==> config.mk <==
export PLATFORM = ihp-sg13g2
export DESIGN_NAME = dep_check_unit
export DESIGN_NICKNAME = d
export VERILOG_FILES = /design/src/rtl/dep_check_unit_pkg.sv /design/src/rtl/dep_check_unit_dep_cmp.sv /design/src/rtl/dep_check_unit.sv
export SDC_FILE = /design/constraint.sdc
export NUM_CORES = 1
export LEC_CHECK = 0
export ABC_AREA = 1
export BUFFER_PORTS_ARGS = -buffer_cell sg13g2_buf_4
export CAP_MARGIN = 20
export CORE_AREA = 18 18 81 84
export CTS_CLUSTER_DIAMETER = 30
export CTS_CLUSTER_SIZE = 5
export DETAILED_ROUTE_END_ITERATION = 16
export DIE_AREA = 0 0 99 102
export PLACE_DENSITY = 0.61
export SKIP_LAST_GASP = 1
export SLEW_MARGIN = 10
export SYNTH_ARGS = -nofsm -noshare
export SYNTH_HDL_FRONTEND = slang
export SYNTH_SLANG_ARGS = --single-unit
==> constraint.sdc <==
create_clock -name clk -period 0.83 [get_ports clk]
set_input_delay 0.083 -clock clk [delete_from_list [all_inputs] [get_ports clk]]
set_output_delay 0.083 -clock clk [all_outputs]
set_load 0.01 [all_outputs]
==> src/rtl/dep_check_unit_pkg.sv <==
// Shared definitions for the decode-stage dependency checker.
//   - opcode constants for the three opcodes the checker decodes specially
//   - operand-source select encodings driven to the register bank muxes
//   - stage_tag_t: per-stage record of destination register, write flag, load flag
//   - tag_hit(): one tag versus one source-register comparison
package dep_check_unit_pkg;

    localparam logic [4:0] OP_NOP = 5'h00;
    localparam logic [4:0] OP_LD  = 5'h14;
    localparam logic [4:0] OP_ST  = 5'h15;

    localparam logic [1:0] SEL_RF = 2'b00;
    localparam logic [1:0] SEL_EX = 2'b01;
    localparam logic [1:0] SEL_DM = 2'b10;
    localparam logic [1:0] SEL_WB = 2'b11;

    typedef struct packed {
        logic [4:0] rd;
        logic       writes;
        logic       is_load;
    } stage_tag_t;

    localparam stage_tag_t TAG_BUBBLE = '{rd: 5'd0, writes: 1'b0, is_load: 1'b0};

    // r0 is an ordinary register: a hit only needs a writing producer and equal addresses.
    function automatic logic tag_hit(input stage_tag_t tag, input logic [4:0] src);
        return tag.writes && (tag.rd == src);
    endfunction

endpackage

==> src/rtl/dep_check_unit_dep_cmp.sv <==
// dep_cmp: compares one source-register field against the EX, DM and WB tags
// and returns a priority-encoded operand select (youngest producer wins).
//   src    : source register address from decode
//   ex_tag : tag of the instruction in EX
//   dm_tag : tag of the instruction in DM
//   wb_tag : tag of the instruction in WB
//   sel    : SEL_EX / SEL_DM / SEL_WB / SEL_RF
// Build option: FWD_WB_EN enables the WB-stage forward (SEL_WB). Without it
// the register bank is write-before-read, so a WB-only hit reads the regfile.
module dep_cmp
    import dep_check_unit_pkg::*;
(
    input  logic [4:0] src,
    input  stage_tag_t ex_tag,
    input  stage_tag_t dm_tag,
    input  stage_tag_t wb_tag,
    output logic [1:0] sel
);

    // Load flags (and the WB tag in the default build) are not needed for the select.
    logic unused_tag_bits;
    assign unused_tag_bits = ^{ex_tag.is_load, dm_tag.is_load, wb_tag};

    // Priority select: EX, then DM, then (optionally) WB, else register file.
    always_comb begin
        sel = SEL_RF;
        if (tag_hit(ex_tag, src)) begin
            sel = SEL_EX;
        end else if (tag_hit(dm_tag, src)) begin
            sel = SEL_DM;
`ifdef FWD_WB_EN
        end else if (tag_hit(wb_tag, src)) begin
            sel = SEL_WB;
`endif
        end else begin
            sel = SEL_RF;
        end
    end

endmodule

==> src/rtl/dep_check_unit.sv <==
// dep_check_unit: decode-stage hazard detection and forwarding-select unit.
// Tracks the EX/DM/WB destination tags and, for the instruction in decode,
// chooses operand sources and requests a one-cycle load-use stall.
//   clk        : clock, rising edge
//   reset      : asynchronous active-low reset
//   ins        : decode instruction {opcode[19:15], rd[14:10], rs1[9:5], rs2[4:0]}
//   mux_sel_A  : operand-A source (00 rf, 01 EX, 10 DM, 11 WB)
//   mux_sel_B  : operand-B source, forced 00 when imm_sel=1
//   imm_sel    : operand B is the immediate (ins[19])
//   stall      : hold decode, inject a bubble into EX
//   RW_dm      : destination register of the DM-stage instruction
//   we_dm      : DM-stage instruction writes RW_dm
// Build option: FWD_WB_EN enables WB-stage forwarding (select 11).
module dep_check_unit
    import dep_check_unit_pkg::*;
(
    input  logic        clk,
    input  logic        reset,
    input  logic [19:0] ins,
    output logic [1:0]  mux_sel_A,
    output logic [1:0]  mux_sel_B,
    output logic        imm_sel,
    output logic        stall,
    output logic [4:0]  RW_dm,
    output logic        we_dm
);

    stage_tag_t ex_r, dm_r, wb_r;
    stage_tag_t dec_tag_s;
    logic [4:0] opcode_s, rs1_s, rs2_s;
    logic [1:0] sel_a_s, sel_b_s;
    logic       imm_s, stall_s;

    assign opcode_s = ins[19:15];
    assign rs1_s    = ins[9:5];
    assign rs2_s    = ins[4:0];

    // Decode the incoming instruction into the tag it will carry down the pipe.
    always_comb begin
        dec_tag_s.rd      = ins[14:10];
        dec_tag_s.is_load = (opcode_s == OP_LD);
        if ((opcode_s == OP_NOP) || (opcode_s == OP_ST)) begin
            dec_tag_s.writes = 1'b0;
        end else begin
            dec_tag_s.writes = 1'b1;
        end
    end

    dep_cmp u_cmp_a (
        .src    (rs1_s),
        .ex_tag (ex_r),
        .dm_tag (dm_r),
        .wb_tag (wb_r),
        .sel    (sel_a_s)
    );

    dep_cmp u_cmp_b (
        .src    (rs2_s),
        .ex_tag (ex_r),
        .dm_tag (dm_r),
        .wb_tag (wb_r),
        .sel    (sel_b_s)
    );

    // Immediate class and load-use detection; imm_sel is held low during reset.
    always_comb begin
        if (reset) begin
            imm_s = ins[19];
        end else begin
            imm_s = 1'b0;
        end
        if (ex_r.is_load && ex_r.writes &&
            ((ex_r.rd == rs1_s) || ((ex_r.rd == rs2_s) && !imm_s))) begin
            stall_s = 1'b1;
        end else begin
            stall_s = 1'b0;
        end
    end

    // Output selects: no forwarding while stalled; operand B ignores hits for immediates.
    always_comb begin
        if (stall_s) begin
            mux_sel_A = SEL_RF;
            mux_sel_B = SEL_RF;
        end else if (imm_s) begin
            mux_sel_A = sel_a_s;
            mux_sel_B = SEL_RF;
        end else begin
            mux_sel_A = sel_a_s;
            mux_sel_B = sel_b_s;
        end
    end

    assign imm_sel = imm_s;
    assign stall   = stall_s;

    // DM tag is itself a register, so these are registered views of it.
    assign RW_dm = dm_r.rd;
    assign we_dm = dm_r.writes;

    // Stage-tag pipeline; a stall replaces the EX entry with a bubble.
    always_ff @(posedge clk or negedge reset) begin
        if (!reset) begin
            ex_r <= TAG_BUBBLE;
            dm_r <= TAG_BUBBLE;
            wb_r <= TAG_BUBBLE;
        end else begin
            wb_r <= dm_r;
            dm_r <= ex_r;
            if (stall_s) begin
                ex_r <= TAG_BUBBLE;
            end else begin
                ex_r <= dec_tag_s;
            end
        end
    end

endmodule

**Word level (Yosys, flattened, before mapping)**

Index checks and enable logic that the tools add are counted.

- Logic and storage cells: 33
- Input bits: 22
- Register bits after elaboration: 13

- Muxes and demuxes: 11
- Reduce and logical (&&, ||, !) cells: 11
- Eq/ne operators: 6

Operator list:

| operator | number |
|---|---|
| 5-bit == test | 4 |
| 2-bit 2-to-1 mux | 7 |
| 5-bit == test, second input constant | 2 |
| 1-bit logical AND | 7 |
| 7-bit 2-to-1 mux | 1 |
| 5-bit zero test | 1 |
| 1-bit 2-to-1 mux | 3 |
| 1-bit logical OR | 2 |
| 1-bit zero test | 1 |

**Logic depth before layout (Yosys ltp)**

Gate-level depths: netlist (run 1).

- Depth in word-level cells: 7
- Depth in mapped cells: 7
- Depth with buffers taken out: 7

**Hierarchy**

From an unflattened synthesis (run 1), not the netlist that was laid out.

- Cell total of the unflattened synthesis: 158
- Area, all modules: 2384.1 µm²

By module, submodules not included:

| module | area each (µm²) | cells each | times used | sequential area each (µm²) |
|---|---|---|---|---|
| dep_check_unit | 1716.4 | 92 | 1 | 1028.8 |
| dep_cmp | 333.8 | 33 | 2 | 0.0 |

**Worst setup path after synthesis (run 1)**

Ideal clock, no wire load.

- Kind: register -> output
- Start point: reg ex_r[6] (netlist bit)
- End point: out stall
- Data required time: 747 ps
- Path buffers: 0
- Setup slack: 25 ps
- Arrival time: 722 ps
- Stages on the path, launching flop included: 7
- Cell sequence: dfrbpq_1 > xnor2_1 > nand2_1 > nor2_2 > nand3_1 > nand2_2 > and2_1

- Cells in the longest elaborated chain, start to end: 5

RTL lines:

| item | line | text |
|---|---|---|
| start, declared | dep_check_unit.sv:28 | `stage_tag_t ex_r, dm_r, wb_r;` |
| start signal, assigned | dep_check_unit.sv:113 | `ex_r <= dec_tag_s;` |
| 5-bit == test | dep_check_unit.sv:73 | `((ex_r.rd == rs1_s) \|\| ((ex_r.rd == rs2_s) && !imm_s))) begin` |
| 1-bit logical AND | dep_check_unit.sv:73 |  |
| 1-bit logical OR (*) | dep_check_unit.sv:73 |  |
| 1-bit logical AND (*) | dep_check_unit.sv:72 | `if (ex_r.is_load && ex_r.writes &&` |
| 1-bit 2-to-1 mux (*) | dep_check_unit.sv:72 |  |
| end, declared | dep_check_unit.sv:23 | `output logic stall,` |

Every way passes the cells marked *; elsewhere a longest branch is shown, timed or not.

**Final worst setup path (run 1)**

- Start point: reg ex_r[2] (netlist bit)
- End point: out mux_sel_B[0]

- Cells in the longest elaborated chain, start to end: 6

RTL lines:

| item | line | text |
|---|---|---|
| 5-bit == test | dep_check_unit_pkg.sv:27, dep_check_unit.sv:73 |  |
| 1-bit logical AND | dep_check_unit.sv:73 |  |
| 1-bit logical OR | dep_check_unit.sv:73 |  |
| 1-bit logical AND | dep_check_unit.sv:72 |  |
| 1-bit 2-to-1 mux | dep_check_unit.sv:72 |  |
| 2-bit 2-to-1 mux (*) | dep_check_unit.sv:82 | `if (stall_s) begin` |
| end, declared | dep_check_unit.sv:21 | `output logic [1:0] mux_sel_B,` |

Marked as above.

==> results of run 1 <==
[logic make-up (layout without fill, tap and decap cells)]
logic type | after synthesis | count (layout) | synth area share (%)
and+or+nand+nor | 34 | 34 | 21.36
xor gates and xnor gates | 14 | 14 | 14.95
buffers and inverters | 14 | 67 | 6.809
AOI/OAI and AO/OA | 13 | 13 | 8.678
DFF | 13 | 13 | 46.86
muxes | 1 | 1 | 1.335
[placed cells by master, fill, tap and decap left out]
cell             synthesis  routed
sg13g2_nor3_1            3       2
sg13g2_nor3_2            0       1
sg13g2_buf_4             0      33
sg13g2_xnor2_1           7       7
sg13g2_inv_2             2       2
sg13g2_mux2_1            1       1
sg13g2_o21ai_1           4       4
sg13g2_inv_1             9      10
sg13g2_a21oi_2           0       3
sg13g2_a21oi_1           9       6
sg13g2_nor2_1            7       5
sg13g2_inv_4             2       2
sg13g2_and2_1            1       1
sg13g2_nor4_2            0       1
sg13g2_dfrbpq_2          0       5
sg13g2_dfrbpq_1         13       8
sg13g2_nand4_1           1       1
sg13g2_nand2b_1          1       1
sg13g2_nand2_1          11      11
sg13g2_nand2_2           2       2
sg13g2_nand3_1           3       3
sg13g2_xor2_1            7       7
sg13g2_nor4_1            2       1
sg13g2_nor2b_1           1       1
sg13g2_buf_2             0       4
sg13g2_nor2_2            1       3
sg13g2_nand3b_1          1       1
sg13g2_buf_8             0       2
sg13g2_buf_1             1      14
[worst max-delay path, stage by stage, from the launching register on]
cell and delay, ps:
sg13g2_dfrbpq_2 220, sg13g2_xnor2_1 90, sg13g2_nand2_1 80, sg13g2_nor2_2 70, sg13g2_nand3_1 130, sg13g2_buf_1 110, sg13g2_nor2_2 60, sg13g2_buf_4 100
[repair_timing]
item                       4_1_cts  5_1_grt
setup endpoints to repair       12       12
gates resized for setup         10        6
pin swaps                        5        1
setup buffers                    3        0
[stage by stage]
step | instance area [um^2] | TNS, ps | cells | power, uW
floorplan | 1359 | 0 | 89 | 955.2
global placement | 1934 | -954.2 | 135 | 1085
detailed placement | 1934 | -1169 | 135 | 1087
CTS | 2038 | -2465 | 142 | 1295
global route | 2072 | -3573 | 142 | 1343
finish | 2072 | -2353 | 142 | 1292
[routing by layer]
| metal | GRT usage, % | part of all wire, % |
|---|---|---|
| Metal5 | 0 | 0 |
| Metal4 | 0 | 1.5 |
| Metal3 | 6.652 | 44 |
| Metal2 | 10.91 | 54 |
[sequential cells by signal (all words and copies together), names as in the netlist]
register,flops
ex_r,7
RW_dm,5
we_dm,1
[area by class of cell]
cell class              instances  area, um^2
clock buffers                   3       27.22
clock inverters                 1       5.443
fillers                       244        1938
inverters                      13       85.28
multi-input cells              62       671.3
flip-flops and latches         13       645.9
repair buffers                 50       636.9
[worst max path at each step]
| stage | cells past startpoint | endpoint | slack (ps) |
|---|---|---|---|
| 3_5_place_dp | 7 | ex_r[4] | -130 |
| 5_1_grt | 7 | stall | -370 |
| 2_1_floorplan | 6 | stall | 30 |
| 4_1_cts | 7 | stall | -270 |
| 3_3_place_gp | 7 | ex_r[5] | -100 |
| 6_report | 7 | mux_sel_B[0] | -260 |
[where the power goes]
group          switching [uW]  total, uW  internal [uW]
logic                    97.1        234            137
clock network             117        194           76.1
registers                17.8        865            847
==> impl_metrics.prom, run 1 <==
# TYPE chip_impl_metric gauge
chip_impl_metric{name="drv_cap",unit=""} 0
chip_impl_metric{name="fmaxAchievable",unit="MHz"} 914.5
chip_impl_metric{name="syn_area",unit="mm^2"} 0.001359
chip_impl_info{name="worst_hold_path_type",value="in2reg"} 1
chip_impl_metric{name="final_util",unit="%"} 51.67
chip_impl_info{name="yosys.area.top_type",value="sg13g2_dfrbpq_1"} 1
chip_impl_metric{name="drt_wl_total",unit="mm"} 3.072
chip_impl_metric{name="final.setup_skew",unit="ps"} 1.032
chip_impl_metric{name="synth_cells",unit=""} 89
chip_impl_metric{name="globalRoute.totalOverflow",unit=""} 0
chip_impl_metric{name="num_tap_cells",unit=""} 0
chip_impl_metric{name="final_critical_path_setup_slack",unit="ps"} -263.5
chip_impl_metric{name="placeableCoreArea",unit="mm^2"} 0.004010
chip_impl_metric{name="areaGrowthSynthToFinish",unit="%"} 52.47
chip_impl_metric{name="metal3RoutedLength",unit="mm"} 1.356
chip_impl_metric{name="worst_hold_slack",unit="ps"} 49.89
chip_impl_metric{name="cts.reportedPaths.clkPinSlew",unit="ps"} 70
chip_impl_metric{name="via_density",unit=""} 5.113
chip_impl_metric{name="dp_worst_setup_slack",unit="ps"} -131.8
chip_impl_info{name="timing.critical_path.from",value="ex_r[2]"} 1
chip_impl_metric{name="required",unit="ps"} 750
chip_impl_metric{name="number_of_buffers_added_by_the_clock_tree_synthesis_step",unit=""} 3
chip_impl_metric{name="first_pass_iters",unit=""} 4
chip_impl_metric{name="number_of_warnings_reported_in_the_yosys_synthesis_log",unit=""} 1
chip_impl_info{name="worstHoldStart",value="ins[13]"} 1
chip_impl_metric{name="number_of_antenna_repair_diodes",unit=""} 0
chip_impl_metric{name="cellLeakagePower",unit="uW"} 0.1347
chip_impl_metric{name="clkLatencyLatePin",unit="ps"} 160
chip_impl_info{name="violations",value="negative setup slack"} 1
chip_impl_info{name="reg2reg_from",value="ex_r[2]"} 1
chip_impl_metric{name="path_max_fanout",unit=""} 4
chip_impl_metric{name="holdPathStages",unit=""} 3
chip_impl_info{name="hold_path_end",value="ex_r[5]"} 1
chip_impl_metric{name="slew_viol_final",unit=""} 0
chip_impl_metric{name="seq_area_frac_synth",unit="%"} 46.86
chip_impl_metric{name="initial_utilization",unit="%"} 33.89
chip_impl_metric{name="grt_pass1_vias",unit=""} 731
chip_impl_metric{name="htreeDepth",unit=""} 1
chip_impl_info{name="synthMostInstantiatedCell",value="sg13g2_dfrbpq_1"} 1
chip_impl_metric{name="sum_of_metal4_wire_segment_lengths_after_detailed_routing",unit="um"} 47
chip_impl_metric{name="antenna_left",unit=""} 0
chip_impl_metric{name="drt_drc_violations_left",unit=""} 0
chip_impl_metric{name="max_slew_margin",unit="%"} 91.66
chip_impl_info{name="netlist_top_cells_area",value="sg13g2_dfrbpq_1 (47%), sg13g2_xnor2_1 (7.5%), sg13g2_xor2_1 (7.5%)"} 1
chip_impl_info{name="r2r_end",value="ex_r[2]"} 1
chip_impl_metric{name="syn_nets",unit=""} 111
chip_impl_info{name="timing.critical_path.from_type",value="flop"} 1
chip_impl_metric{name="cts.sink_count",unit=""} 13
chip_impl_info{name="postSynth.topFlopCell",value="sg13g2_dfrbpq_1"} 1
chip_impl_metric{name="cts_hold_buf",unit=""} 0
chip_impl_metric{name="design.final.nets",unit=""} 165
chip_impl_metric{name="layout-drive-gt1-share",unit="%"} 40.85
chip_impl_metric{name="die-width",unit="um"} 99
chip_impl_metric{name="finalHoldViolCount",unit=""} 0
chip_impl_metric{name="syn-mean-instance-area",unit="um^2"} 15.27
chip_impl_metric{name="wire_length_on_metal2",unit="mm"} 1.668
chip_impl_metric{name="grt_max_degree",unit=""} 8
chip_impl_metric{name="hpwl",unit="mm"} 2.575
chip_impl_metric{name="floorplan.die_area",unit="mm^2"} 0.01010
chip_impl_info{name="cp-end-kind",value="primary output"} 1
chip_impl_metric{name="irDropWorstVdd",unit="mV"} 4.020
chip_impl_info{name="cts_tree",value="built"} 1
chip_impl_metric{name="rows",unit=""} 17
chip_impl_metric{name="worstMarginPinSlew",unit="ps"} 209.1
chip_impl_metric{name="crit_arrival",unit="ps"} 1010
chip_impl_metric{name="final.min_clock_period",unit="ps"} 1093
chip_impl_metric{name="gp_routability_congestion",unit=""} 0.5301
chip_impl_info{name="yosys-top-cells-count",value="sg13g2_dfrbpq_1 (13), sg13g2_nand2_1 (11), sg13g2_a21oi_1 (9), sg13g2_inv_1 (9)"} 1
chip_impl_metric{name="detail_route.iter0.violations",unit=""} 36
chip_impl_metric{name="port_buffers",unit=""} 33
chip_impl_metric{name="ys_seq_elements",unit=""} 13
chip_impl_metric{name="synth.top_cell.area_share",unit="%"} 46.86
chip_impl_metric{name="ff2ff_setup_slack",unit="ps"} -190
chip_impl_metric{name="wire_length_of_the_first_global_routing_pass",unit="mm"} 4.658
chip_impl_info{name="cts_root_buf",value="sg13g2_buf_2"} 1
chip_impl_metric{name="drv_fanout",unit=""} 0
chip_impl_metric{name="count_of_distinct_cell_types_in_the_synthesized_netlist",unit=""} 22
chip_impl_info{name="run_status",value="finished, violations left"} 1
chip_impl_info{name="rsz0062_at_grt",value="yes"} 1
chip_impl_info{name="kind_of_critical_path",value="reg2out"} 1
chip_impl_metric{name="timing.final.crit_share",unit="%"} 131.7
chip_impl_metric{name="floorplan.io_pins",unit=""} 34
chip_impl_metric{name="reg2reg_depth",unit=""} 8
chip_impl_metric{name="setup_violations",unit=""} 12
chip_impl_metric{name="clockBufferDepth",unit=""} 2
chip_impl_metric{name="grt_usage",unit="%"} 4.287
chip_impl_metric{name="die_y",unit="um"} 102
chip_impl_metric{name="vias",unit=""} 726
chip_impl_metric{name="power-per-cell-area",unit="mW/mm^2"} 623.5
chip_impl_metric{name="number_of_antenna_violations_at_the_first_check_in_global_routing",unit=""} 0
chip_impl_metric{name="routed_wire_length_per_instance",unit="um"} 21.63
Power figures use the tool's default switching activity.
==> inputs of run 2 (changes only) <==
--- a/config.mk
+++ b/config.mk
@@ -5,7 +5,7 @@
 export SDC_FILE = /design/constraint.sdc
 export NUM_CORES = 1
 export LEC_CHECK = 0
-export ABC_AREA = 1
+export ABC_AREA = 0
 export BUFFER_PORTS_ARGS = -buffer_cell sg13g2_buf_4
 export CAP_MARGIN = 20
 export CORE_AREA = 18 18 81 84
@@ -13,7 +13,7 @@
 export CTS_CLUSTER_SIZE = 5
 export DETAILED_ROUTE_END_ITERATION = 16
 export DIE_AREA = 0 0 99 102
-export PLACE_DENSITY = 0.61
+export PLACE_DENSITY = 0.6
 export SKIP_LAST_GASP = 1
 export SLEW_MARGIN = 10
 export SYNTH_ARGS = -nofsm -noshare
==> run 2 against run 1 <==
The flow still finishes with violations (negative setup slack); die area unchanged; wire length decreased by 1.3%; global-route usage increased by 0.17 points; via count decreased by 5.4%; non-clock buffer count increased by 6; core utilization increased by 1.6 points; critical path depth decreased by 1; clock power increased by 4%; clock-buffer cell count unchanged; maximum frequency decreased by 2.8%; largest cell class unchanged.
==> impl_metrics.prom, run 2 <==
# TYPE chip_impl_metric gauge
chip_impl_metric{name="combinationalPowerShare",unit="%"} 17.8
chip_impl_metric{name="wire_length_on_metal2",unit="mm"} 1.817
chip_impl_metric{name="holdPathStages",unit=""} 2
chip_impl_metric{name="power-per-cell-area",unit="mW/mm^2"} 606.7
chip_impl_metric{name="seqPwrFrac",unit="%"} 66.7
chip_impl_metric{name="setup_violations",unit=""} 12
chip_impl_metric{name="total_power",unit="uW"} 1297
chip_impl_info{name="critical-path-top-delay-family",value="simple AND/OR/NAND/NOR gates"} 1
chip_impl_info{name="cp-end-kind",value="primary output"} 1
chip_impl_metric{name="initial_utilization",unit="%"} 33.03
chip_impl_info{name="top_register",value="ex_r"} 1
chip_impl_metric{name="worst_hold_slack",unit="ps"} 42.63
chip_impl_metric{name="layout.filler_cells",unit=""} 233
chip_impl_info{name="layout.cells.most_common_list",value="sg13g2_buf_4 (33), sg13g2_buf_1 (20), sg13g2_xor2_1 (13)"} 1
chip_impl_metric{name="power_switching",unit="uW"} 233.3
chip_impl_info{name="uppermost_metal_layer_occupied_by_signal_nets",value="Metal4"} 1
chip_impl_info{name="rsz0062_at_grt",value="yes"} 1
chip_impl_metric{name="floorplan.die_area",unit="mm^2"} 0.01010
chip_impl_metric{name="wire_length_of_the_first_global_routing_pass",unit="mm"} 4.752
chip_impl_metric{name="fin_tns_setup",unit="ps"} -2576
chip_impl_metric{name="syn_nets",unit=""} 99
chip_impl_info{name="r2r_end",value="ex_r[0]"} 1
chip_impl_info{name="run_status",value="finished, violations left"} 1
chip_impl_info{name="kind_of_critical_path",value="reg2out"} 1
chip_impl_info{name="hold_path_end",value="ex_r[0]"} 1
chip_impl_metric{name="final_critical_path_setup_slack",unit="ps"} -294.9
chip_impl_metric{name="ff2ff_setup_slack",unit="ps"} -180
chip_impl_metric{name="seq_area_frac_synth",unit="%"} 48.08
chip_impl_metric{name="area_of_the_multi_input_gates",unit="um^2"} 734.8
chip_impl_metric{name="detail_route.iter0.violations",unit=""} 30
chip_impl_metric{name="cpPeakStageDelay",unit="ps"} 220
chip_impl_info{name="netlist_top_cells_area",value="sg13g2_dfrbpq_1 (48%), sg13g2_xor2_1 (14%), sg13g2_xnor2_1 (7.7%)"} 1
chip_impl_metric{name="finalHoldViolCount",unit=""} 0
chip_impl_metric{name="final.setup_skew",unit="ps"} 4.636
chip_impl_metric{name="sequential_cell_area",unit="um^2"} 651.4
chip_impl_info{name="worstHoldStart",value="ins[15]"} 1
chip_impl_metric{name="rows",unit=""} 17
chip_impl_metric{name="antenna_left",unit=""} 0
chip_impl_metric{name="cellLeakagePower",unit="uW"} 0.1321
chip_impl_info{name="worst_hold_path_type",value="in2reg"} 1
chip_impl_metric{name="final.min_clock_period",unit="ps"} 1125
chip_impl_info{name="critical_path.cell_chain",value="xnor2_1 -> nand3_1 -> buf_1 -> or2_2 -> a21oi_2 -> buf_4"} 1
chip_impl_metric{name="areaGrowthSynthToFinish",unit="%"} 61.37
chip_impl_metric{name="clockBufferDepth",unit=""} 2
chip_impl_metric{name="grt_pass1_vias",unit=""} 750
chip_impl_metric{name="irDropWorstVdd",unit="mV"} 3.828
chip_impl_metric{name="vias",unit=""} 687
chip_impl_metric{name="via_density",unit=""} 5.051
chip_impl_metric{name="drt_drc_violations_left",unit=""} 0
chip_impl_metric{name="slew_viol_final",unit=""} 0
chip_impl_metric{name="p_clk_share",unit="%"} 15.6
chip_impl_metric{name="fmaxAchievable",unit="MHz"} 889.0
chip_impl_metric{name="drt_wl_total",unit="mm"} 3.033
chip_impl_metric{name="clkLatencyLatePin",unit="ps"} 180
chip_impl_metric{name="number_of_antenna_repair_diodes",unit=""} 0
chip_impl_metric{name="syn_area",unit="mm^2"} 0.001325
chip_impl_info{name="yosys-top-cells-count",value="sg13g2_dfrbpq_1 (13), sg13g2_xor2_1 (13), sg13g2_nor3_1 (10), sg13g2_inv_1 (7), sg13g2_xnor2_1 (7)"} 1
chip_impl_info{name="cts_tree",value="built"} 1
chip_impl_metric{name="metal3RoutedLength",unit="mm"} 1.156
chip_impl_metric{name="buffers_plus_inverters_on_the_worst_setup_path",unit=""} 2
chip_impl_metric{name="num_tap_cells",unit=""} 0
chip_impl_metric{name="port_buffers",unit=""} 33
chip_impl_metric{name="cts.reportedPaths.clkPinSlew",unit="ps"} 70
chip_impl_metric{name="crit_arrival",unit="ps"} 1040
chip_impl_metric{name="number_of_antenna_violations_at_the_first_check_in_global_routing",unit=""} 0
chip_impl_metric{name="floorplan.io_pins",unit=""} 34
chip_impl_metric{name="gp_routability_congestion",unit=""} 0.5410
chip_impl_metric{name="reg2reg_depth",unit=""} 6
chip_impl_metric{name="htreeDepth",unit=""} 1
chip_impl_metric{name="ys_seq_elements",unit=""} 13
chip_impl_metric{name="dp_worst_setup_slack",unit="ps"} -180.1
chip_impl_metric{name="max_slew_margin",unit="%"} 94.00
chip_impl_info{name="layout_commonest_cell",value="sg13g2_buf_4"} 1
chip_impl_metric{name="grt_usage",unit="%"} 4.453
chip_impl_metric{name="syn-mean-instance-area",unit="um^2"} 17.20
chip_impl_metric{name="die_y",unit="um"} 102
chip_impl_info{name="postSynth.topFlopCell",value="sg13g2_dfrbpq_1"} 1
chip_impl_info{name="timing.critical_path.from_type",value="flop"} 1
chip_impl_metric{name="drv_cap",unit=""} 0
chip_impl_metric{name="path_max_fanout",unit=""} 3
chip_impl_metric{name="synth.top_cell.area_share",unit="%"} 48.08
chip_impl_metric{name="stdcell_area",unit="mm^2"} 0.002137
chip_impl_metric{name="timing.final.crit_share",unit="%"} 135.5
chip_impl_metric{name="largest_register_ffs",unit=""} 7
chip_impl_info{name="violations",value="negative setup slack"} 1
chip_impl_info{name="reg2reg_from",value="ex_r[4]"} 1
chip_impl_metric{name="required",unit="ps"} 750
chip_impl_metric{name="cts.sink_count",unit=""} 13
chip_impl_metric{name="layout-drive-gt1-share",unit="%"} 46.32
chip_impl_metric{name="sum_of_metal4_wire_segment_lengths_after_detailed_routing",unit="um"} 59
chip_impl_metric{name="placeableCoreArea",unit="mm^2"} 0.004010
chip_impl_metric{name="grt_max_degree",unit=""} 8
chip_impl_metric{name="routed_wire_length_per_instance",unit="um"} 22.30
chip_impl_info{name="yosys.area.top_type",value="sg13g2_dfrbpq_1"} 1
chip_impl_metric{name="count_of_distinct_cell_types_in_the_synthesized_netlist",unit=""} 19
chip_impl_info{name="cts_root_buf",value="sg13g2_buf_2"} 1
chip_impl_metric{name="number_of_buffers_added_by_the_clock_tree_synthesis_step",unit=""} 3
chip_impl_metric{name="drv_fanout",unit=""} 0
chip_impl_metric{name="number_of_warnings_reported_in_the_yosys_synthesis_log",unit=""} 1
chip_impl_metric{name="synth_cells",unit=""} 77
chip_impl_metric{name="power_switching_share",unit="%"} 17.99
chip_impl_metric{name="placedInstanceArea",unit="mm^2"} 0.001960
chip_impl_metric{name="globalRoute.totalOverflow",unit=""} 0
chip_impl_metric{name="die-width",unit="um"} 99
chip_impl_metric{name="first_pass_iters",unit=""} 4
chip_impl_metric{name="p_int",unit="uW"} 1063
chip_impl_metric{name="worstMarginPinSlew",unit="ps"} 150.4
chip_impl_metric{name="design.final.nets",unit=""} 159
chip_impl_info{name="critical_path_s_slowest_cell",value="sg13g2_dfrbpq_2"} 1
[run 2: logic make-up (layout without fill, tap and decap cells)]
kind of cell    Yosys count  after routing  share of synthesized area [%]
flops                    13             13                          48.08
buf+inv                   8             67                          3.973
simple gates             34             34                          24.66
xor+xnor                 20             20                          21.92
compound gates            2              2                          1.370
[run 2: final cells by class]
type	instances	share of cell area, %
clock buffers	3	1.273
clock inverters	1	0.2547
repair buffers	56	31.83
inverters	7	1.783
multi-input cells	56	34.38
flip-flops and latches	13	30.48
[run 2: power groups by stage]
stage	Combinational, uW	Sequential, uW	Clock (uW)
final	231	864	202
after floorplan	76.8	872	0
after CTS	226	859	208
after global routing	254	865	229
after detailed placement	216	870	0
after global placement	213	869	0
[run 2: stage by stage]
stage,cells,utilization [%]
after floorplan,77,-
after global placement,130,48.87
after detailed placement,130,48.87
after CTS,134,51.00
after global routing,136,53.30
final,136,53.30
[run 2: metal layers]
| metal | vias to the layer above | track usage [%] |
|---|---|---|
| Metal3 | 9 | 6.057 |
| Metal2 | 295 | 12.41 |
| Metal4 | 0 | 0 |
| Metal5 | - | 0 |
| Metal1 | 383 | - |
[run 2: worst max-delay path by stage]
stage,start,end,slack (ps),cells after the start
global placement,RW_dm[3],mux_sel_B[1],-170,5
global route,ex_r[4],stall,-390,6
detailed placement,RW_dm[3],mux_sel_B[1],-180,5
finish,ex_r[6],stall,-290,6
CTS,ex_r[4],mux_sel_B[0],-310,6
floorplan,RW_dm[4],mux_sel_B[1],-3,4
[run 2: timing repair]
item / CTS / global route
endpoints found under the hold margin: 0 / 0
setup endpoints to repair: 12 / 12
hold buffers: 0 / 0
gates resized for setup: 13 / 13
pin swaps: 14 / 10
setup buffers: 1 / 2
==> inputs of run 3 (changes only) <==
--- a/config.mk
+++ b/config.mk
@@ -5,15 +5,16 @@
 export SDC_FILE = /design/constraint.sdc
 export NUM_CORES = 1
 export LEC_CHECK = 0
-export ABC_AREA = 0
+export ABC_AREA = 1
 export BUFFER_PORTS_ARGS = -buffer_cell sg13g2_buf_4
 export CAP_MARGIN = 20
-export CORE_AREA = 18 18 81 84
+export CELL_PAD_IN_SITES_DETAIL_PLACEMENT = 0
+export CELL_PAD_IN_SITES_GLOBAL_PLACEMENT = 2
+export CORE_UTILIZATION = 26
 export CTS_CLUSTER_DIAMETER = 30
 export CTS_CLUSTER_SIZE = 5
 export DETAILED_ROUTE_END_ITERATION = 16
-export DIE_AREA = 0 0 99 102
-export PLACE_DENSITY = 0.6
+export PLACE_DENSITY = 0.74
 export SKIP_LAST_GASP = 1
 export SLEW_MARGIN = 10
 export SYNTH_ARGS = -nofsm -noshare
==> run 3 against run 2 <==
The run still ends with negative setup slack unresolved; core utilization decreased by 10 points; final area decreased by 1.2%; non-clock buffer count decreased by 1; maximum frequency increased by 3.4%; critical path depth increased by 1; critical path type unchanged; largest cell class unchanged.
==> impl_metrics.prom, run 3 (synthesis gave the netlist of run 1 again) <==
# TYPE chip_impl_metric gauge
chip_impl_info{name="run_status",value="finished, violations left"} 1
chip_impl_info{name="violations",value="negative setup slack"} 1
chip_impl_metric{name="dpl.cell_count",unit=""} 143
chip_impl_info{name="timing.critical_path.from_type",value="flop"} 1
chip_impl_metric{name="sequential_cell_area",unit="um^2"} 647.7
chip_impl_metric{name="number_of_antenna_violations_at_the_first_check_in_global_routing",unit=""} 0
chip_impl_info{name="kind_of_critical_path",value="reg2out"} 1
chip_impl_metric{name="vias",unit=""} 739
chip_impl_metric{name="finalNonFillerCells",unit=""} 147
chip_impl_info{name="layout.cells.most_common_list",value="sg13g2_buf_4 (35), sg13g2_buf_1 (19), sg13g2_inv_1 (10)"} 1
chip_impl_metric{name="num_tap_cells",unit=""} 0
chip_impl_metric{name="routed_wire_length_per_instance",unit="um"} 21.27
chip_impl_metric{name="largest_register_ffs",unit=""} 7
chip_impl_metric{name="drt_drc_violations_left",unit=""} 0
chip_impl_metric{name="cts_hold_buf",unit=""} 0
chip_impl_metric{name="first_pass_iters",unit=""} 3
chip_impl_metric{name="buffers_plus_inverters_on_the_worst_setup_path",unit=""} 1
chip_impl_metric{name="cellLeakagePower",unit="uW"} 0.1873
chip_impl_metric{name="slew_viol_final",unit=""} 0
chip_impl_metric{name="timing.final.crit_share",unit="%"} 131.1
chip_impl_metric{name="final_critical_path_setup_slack",unit="ps"} -257.7
chip_impl_metric{name="cts.sink_count",unit=""} 13
chip_impl_metric{name="initial_utilization",unit="%"} 27.74
chip_impl_metric{name="placeableCoreArea",unit="mm^2"} 0.004899
chip_impl_info{name="cp-end-kind",value="primary output"} 1
chip_impl_metric{name="wire_length_of_the_first_global_routing_pass",unit="mm"} 5.112
chip_impl_metric{name="finalHoldViolCount",unit=""} 0
chip_impl_metric{name="design.final.nets",unit=""} 170
chip_impl_metric{name="drt_wl_total",unit="mm"} 3.126
chip_impl_metric{name="number_of_antenna_repair_diodes",unit=""} 0
chip_impl_metric{name="globalRoute.totalOverflow",unit=""} 0
chip_impl_metric{name="crit_arrival",unit="ps"} 1000
chip_impl_metric{name="p_int",unit="uW"} 1124
chip_impl_metric{name="grt_max_degree",unit=""} 9
chip_impl_metric{name="die_y",unit="um"} 107.3
chip_impl_metric{name="p_clk_share",unit="%"} 19.5
chip_impl_metric{name="final.min_clock_period",unit="ps"} 1088
chip_impl_metric{name="power_switching",unit="uW"} 249.4
chip_impl_info{name="critical-path-top-delay-family",value="simple AND/OR/NAND/NOR gates"} 1
chip_impl_metric{name="power_switching_share",unit="%"} 18.15
chip_impl_metric{name="clkLatencyLatePin",unit="ps"} 170
chip_impl_metric{name="required",unit="ps"} 750
chip_impl_metric{name="cts.reportedPaths.clkPinSlew",unit="ps"} 50
chip_impl_metric{name="seqPwrFrac",unit="%"} 63.2
chip_impl_metric{name="layout.filler_cells",unit=""} 314
chip_impl_metric{name="grt_pass1_vias",unit=""} 866
chip_impl_metric{name="gp_routability_congestion",unit=""} 0.5925
chip_impl_metric{name="htreeDepth",unit=""} 1
chip_impl_metric{name="hpwl",unit="mm"} 2.637
chip_impl_metric{name="area_of_the_multi_input_gates",unit="um^2"} 676.8
chip_impl_metric{name="irDropWorstVdd",unit="mV"} 4.865
chip_impl_metric{name="floorplan.die_area",unit="mm^2"} 0.01151
chip_impl_metric{name="port_buffers",unit=""} 33
chip_impl_metric{name="fmaxAchievable",unit="MHz"} 919.4
chip_impl_info{name="rsz0062_at_grt",value="yes"} 1
chip_impl_metric{name="die-width",unit="um"} 107.3
chip_impl_metric{name="total_power",unit="uW"} 1374
chip_impl_info{name="cp_common_cell",value="sg13g2_nand2_2"} 1
chip_impl_metric{name="detail_route.iter0.violations",unit=""} 48
chip_impl_info{name="top_register",value="ex_r"} 1
chip_impl_metric{name="areaGrowthSynthToFinish",unit="%"} 55.41
chip_impl_metric{name="power-per-cell-area",unit="mW/mm^2"} 650.5
chip_impl_metric{name="path_max_fanout",unit=""} 5
chip_impl_metric{name="worstMarginPinSlew",unit="ps"} 240.4
chip_impl_metric{name="rows",unit=""} 18
chip_impl_info{name="cts_tree",value="built"} 1
chip_impl_info{name="layout_commonest_cell",value="sg13g2_buf_4"} 1
chip_impl_metric{name="drv_fanout",unit=""} 0
chip_impl_info{name="worst_hold_path_type",value="in2reg"} 1
chip_impl_info{name="cts_root_buf",value="sg13g2_buf_4"} 1
chip_impl_metric{name="setup_violations",unit=""} 12
chip_impl_metric{name="number_of_buffers_added_by_the_clock_tree_synthesis_step",unit=""} 3
chip_impl_metric{name="clockBufferDepth",unit=""} 2
chip_impl_metric{name="cpPeakStageDelay",unit="ps"} 210
chip_impl_metric{name="fin_tns_setup",unit="ps"} -1853
chip_impl_metric{name="via_density",unit=""} 5.027
chip_impl_metric{name="combinationalPowerShare",unit="%"} 17.2
chip_impl_metric{name="layout-drive-gt1-share",unit="%"} 41.50
chip_impl_metric{name="grt_usage",unit="%"} 4.094
chip_impl_info{name="critical_path_s_slowest_cell",value="sg13g2_dfrbpq_2"} 1
chip_impl_metric{name="max_slew_margin",unit="%"} 90.41
chip_impl_metric{name="floorplan.io_pins",unit=""} 34
chip_impl_metric{name="antenna_left",unit=""} 0
chip_impl_info{name="critical_path.cell_chain",value="xnor2_1 -> nand2_2 -> nor2_2 -> nand3_1 -> nand2_2 -> and2_1 -> buf_4"} 1
chip_impl_metric{name="final.setup_skew",unit="ps"} 4.961
chip_impl_metric{name="drv_cap",unit=""} 0
==> run 3: cell count changes in the layout (fill, tap and decap cells not counted), moves of 3 or more <==
cell | previous run | this run
sg13g2_nand2_2 | 0 | 5
sg13g2_xor2_1 | 13 | 7
sg13g2_o21ai_1 | 0 | 4
sg13g2_nor3_2 | 10 | 2
sg13g2_nand2_1 | 4 | 8
sg13g2_a21oi_1 | 1 | 9
sg13g2_nor2_2 | 1 | 4
==> run 3: final cells by class <==
| class | count | share of cell area [%] |
|---|---|---|
| sequential | 13 | 30.67 |
| clock buffer | 3 | 2.062 |
| multi-input combinational | 62 | 32.04 |
| timing repair buffer | 55 | 30.93 |
| inverter | 13 | 4.038 |
| clock inverter | 1 | 0.2577 |
==> run 3: power by group through the flow <==
stage | Clock (uW) | Sequential [uW] | Combinational, uW
after global placement | 0 | 871 | 224
after floorplan | 0 | 873 | 82.4
after CTS | 276 | 869 | 235
after global routing | 301 | 871 | 263
after detailed placement | 0 | 872 | 224
final | 268 | 869 | 237
==> run 3: metal layers <==
| metal | GRT usage, % | wire length, um | vias up |
|---|---|---|---|
| Metal2 | 9.668 | 1512 | 325 |
| Metal5 | 0 | 0 | - |
| Metal1 | - | - | 412 |
| Metal4 | 0 | 9 | 0 |
| Metal3 | 7.008 | 1605 | 2 |
==> run 3: through the flow <==
stage	worst slack (ps)	util, %	cell area, um^2	hold WS [ps]
after floorplan	25.37	-	1359	162.4
after global placement	-89.36	40.70	1994	225.9
final	-257.7	43.11	2112	43.42
after CTS	-261.2	42.93	2103	39.00
after detailed placement	-106.9	40.70	1994	226.1
after global routing	-363.9	43.11	2112	36.82
==> run 3: timing repair <==
action,4_1_cts,5_1_grt
gates resized for setup,11,8
endpoints found under the setup margin,12,12
pin swaps,2,5
setup buffers,2,1
==> run 3: worst min-delay path, stage by stage <==
cell	delay [ps]
sg13g2_buf_4	60
sg13g2_inv_1	30
sg13g2_a21oi_1	30
==> run 3: final timing paths <==
path,startpoint,to,slack [ps],cells past startpoint
setup / recovery,ex_r[6],stall,-260,7
hold / removal,ins[12],ex_r[4],40,3
setup reg to reg,ex_r[6],ex_r[6],-100,7
hold reg to reg,ex_r[1],we_dm,230,0
max in group asynchronous,reset,RW_dm[0],230,3
min in group asynchronous,reset,ex_r[5],290,2
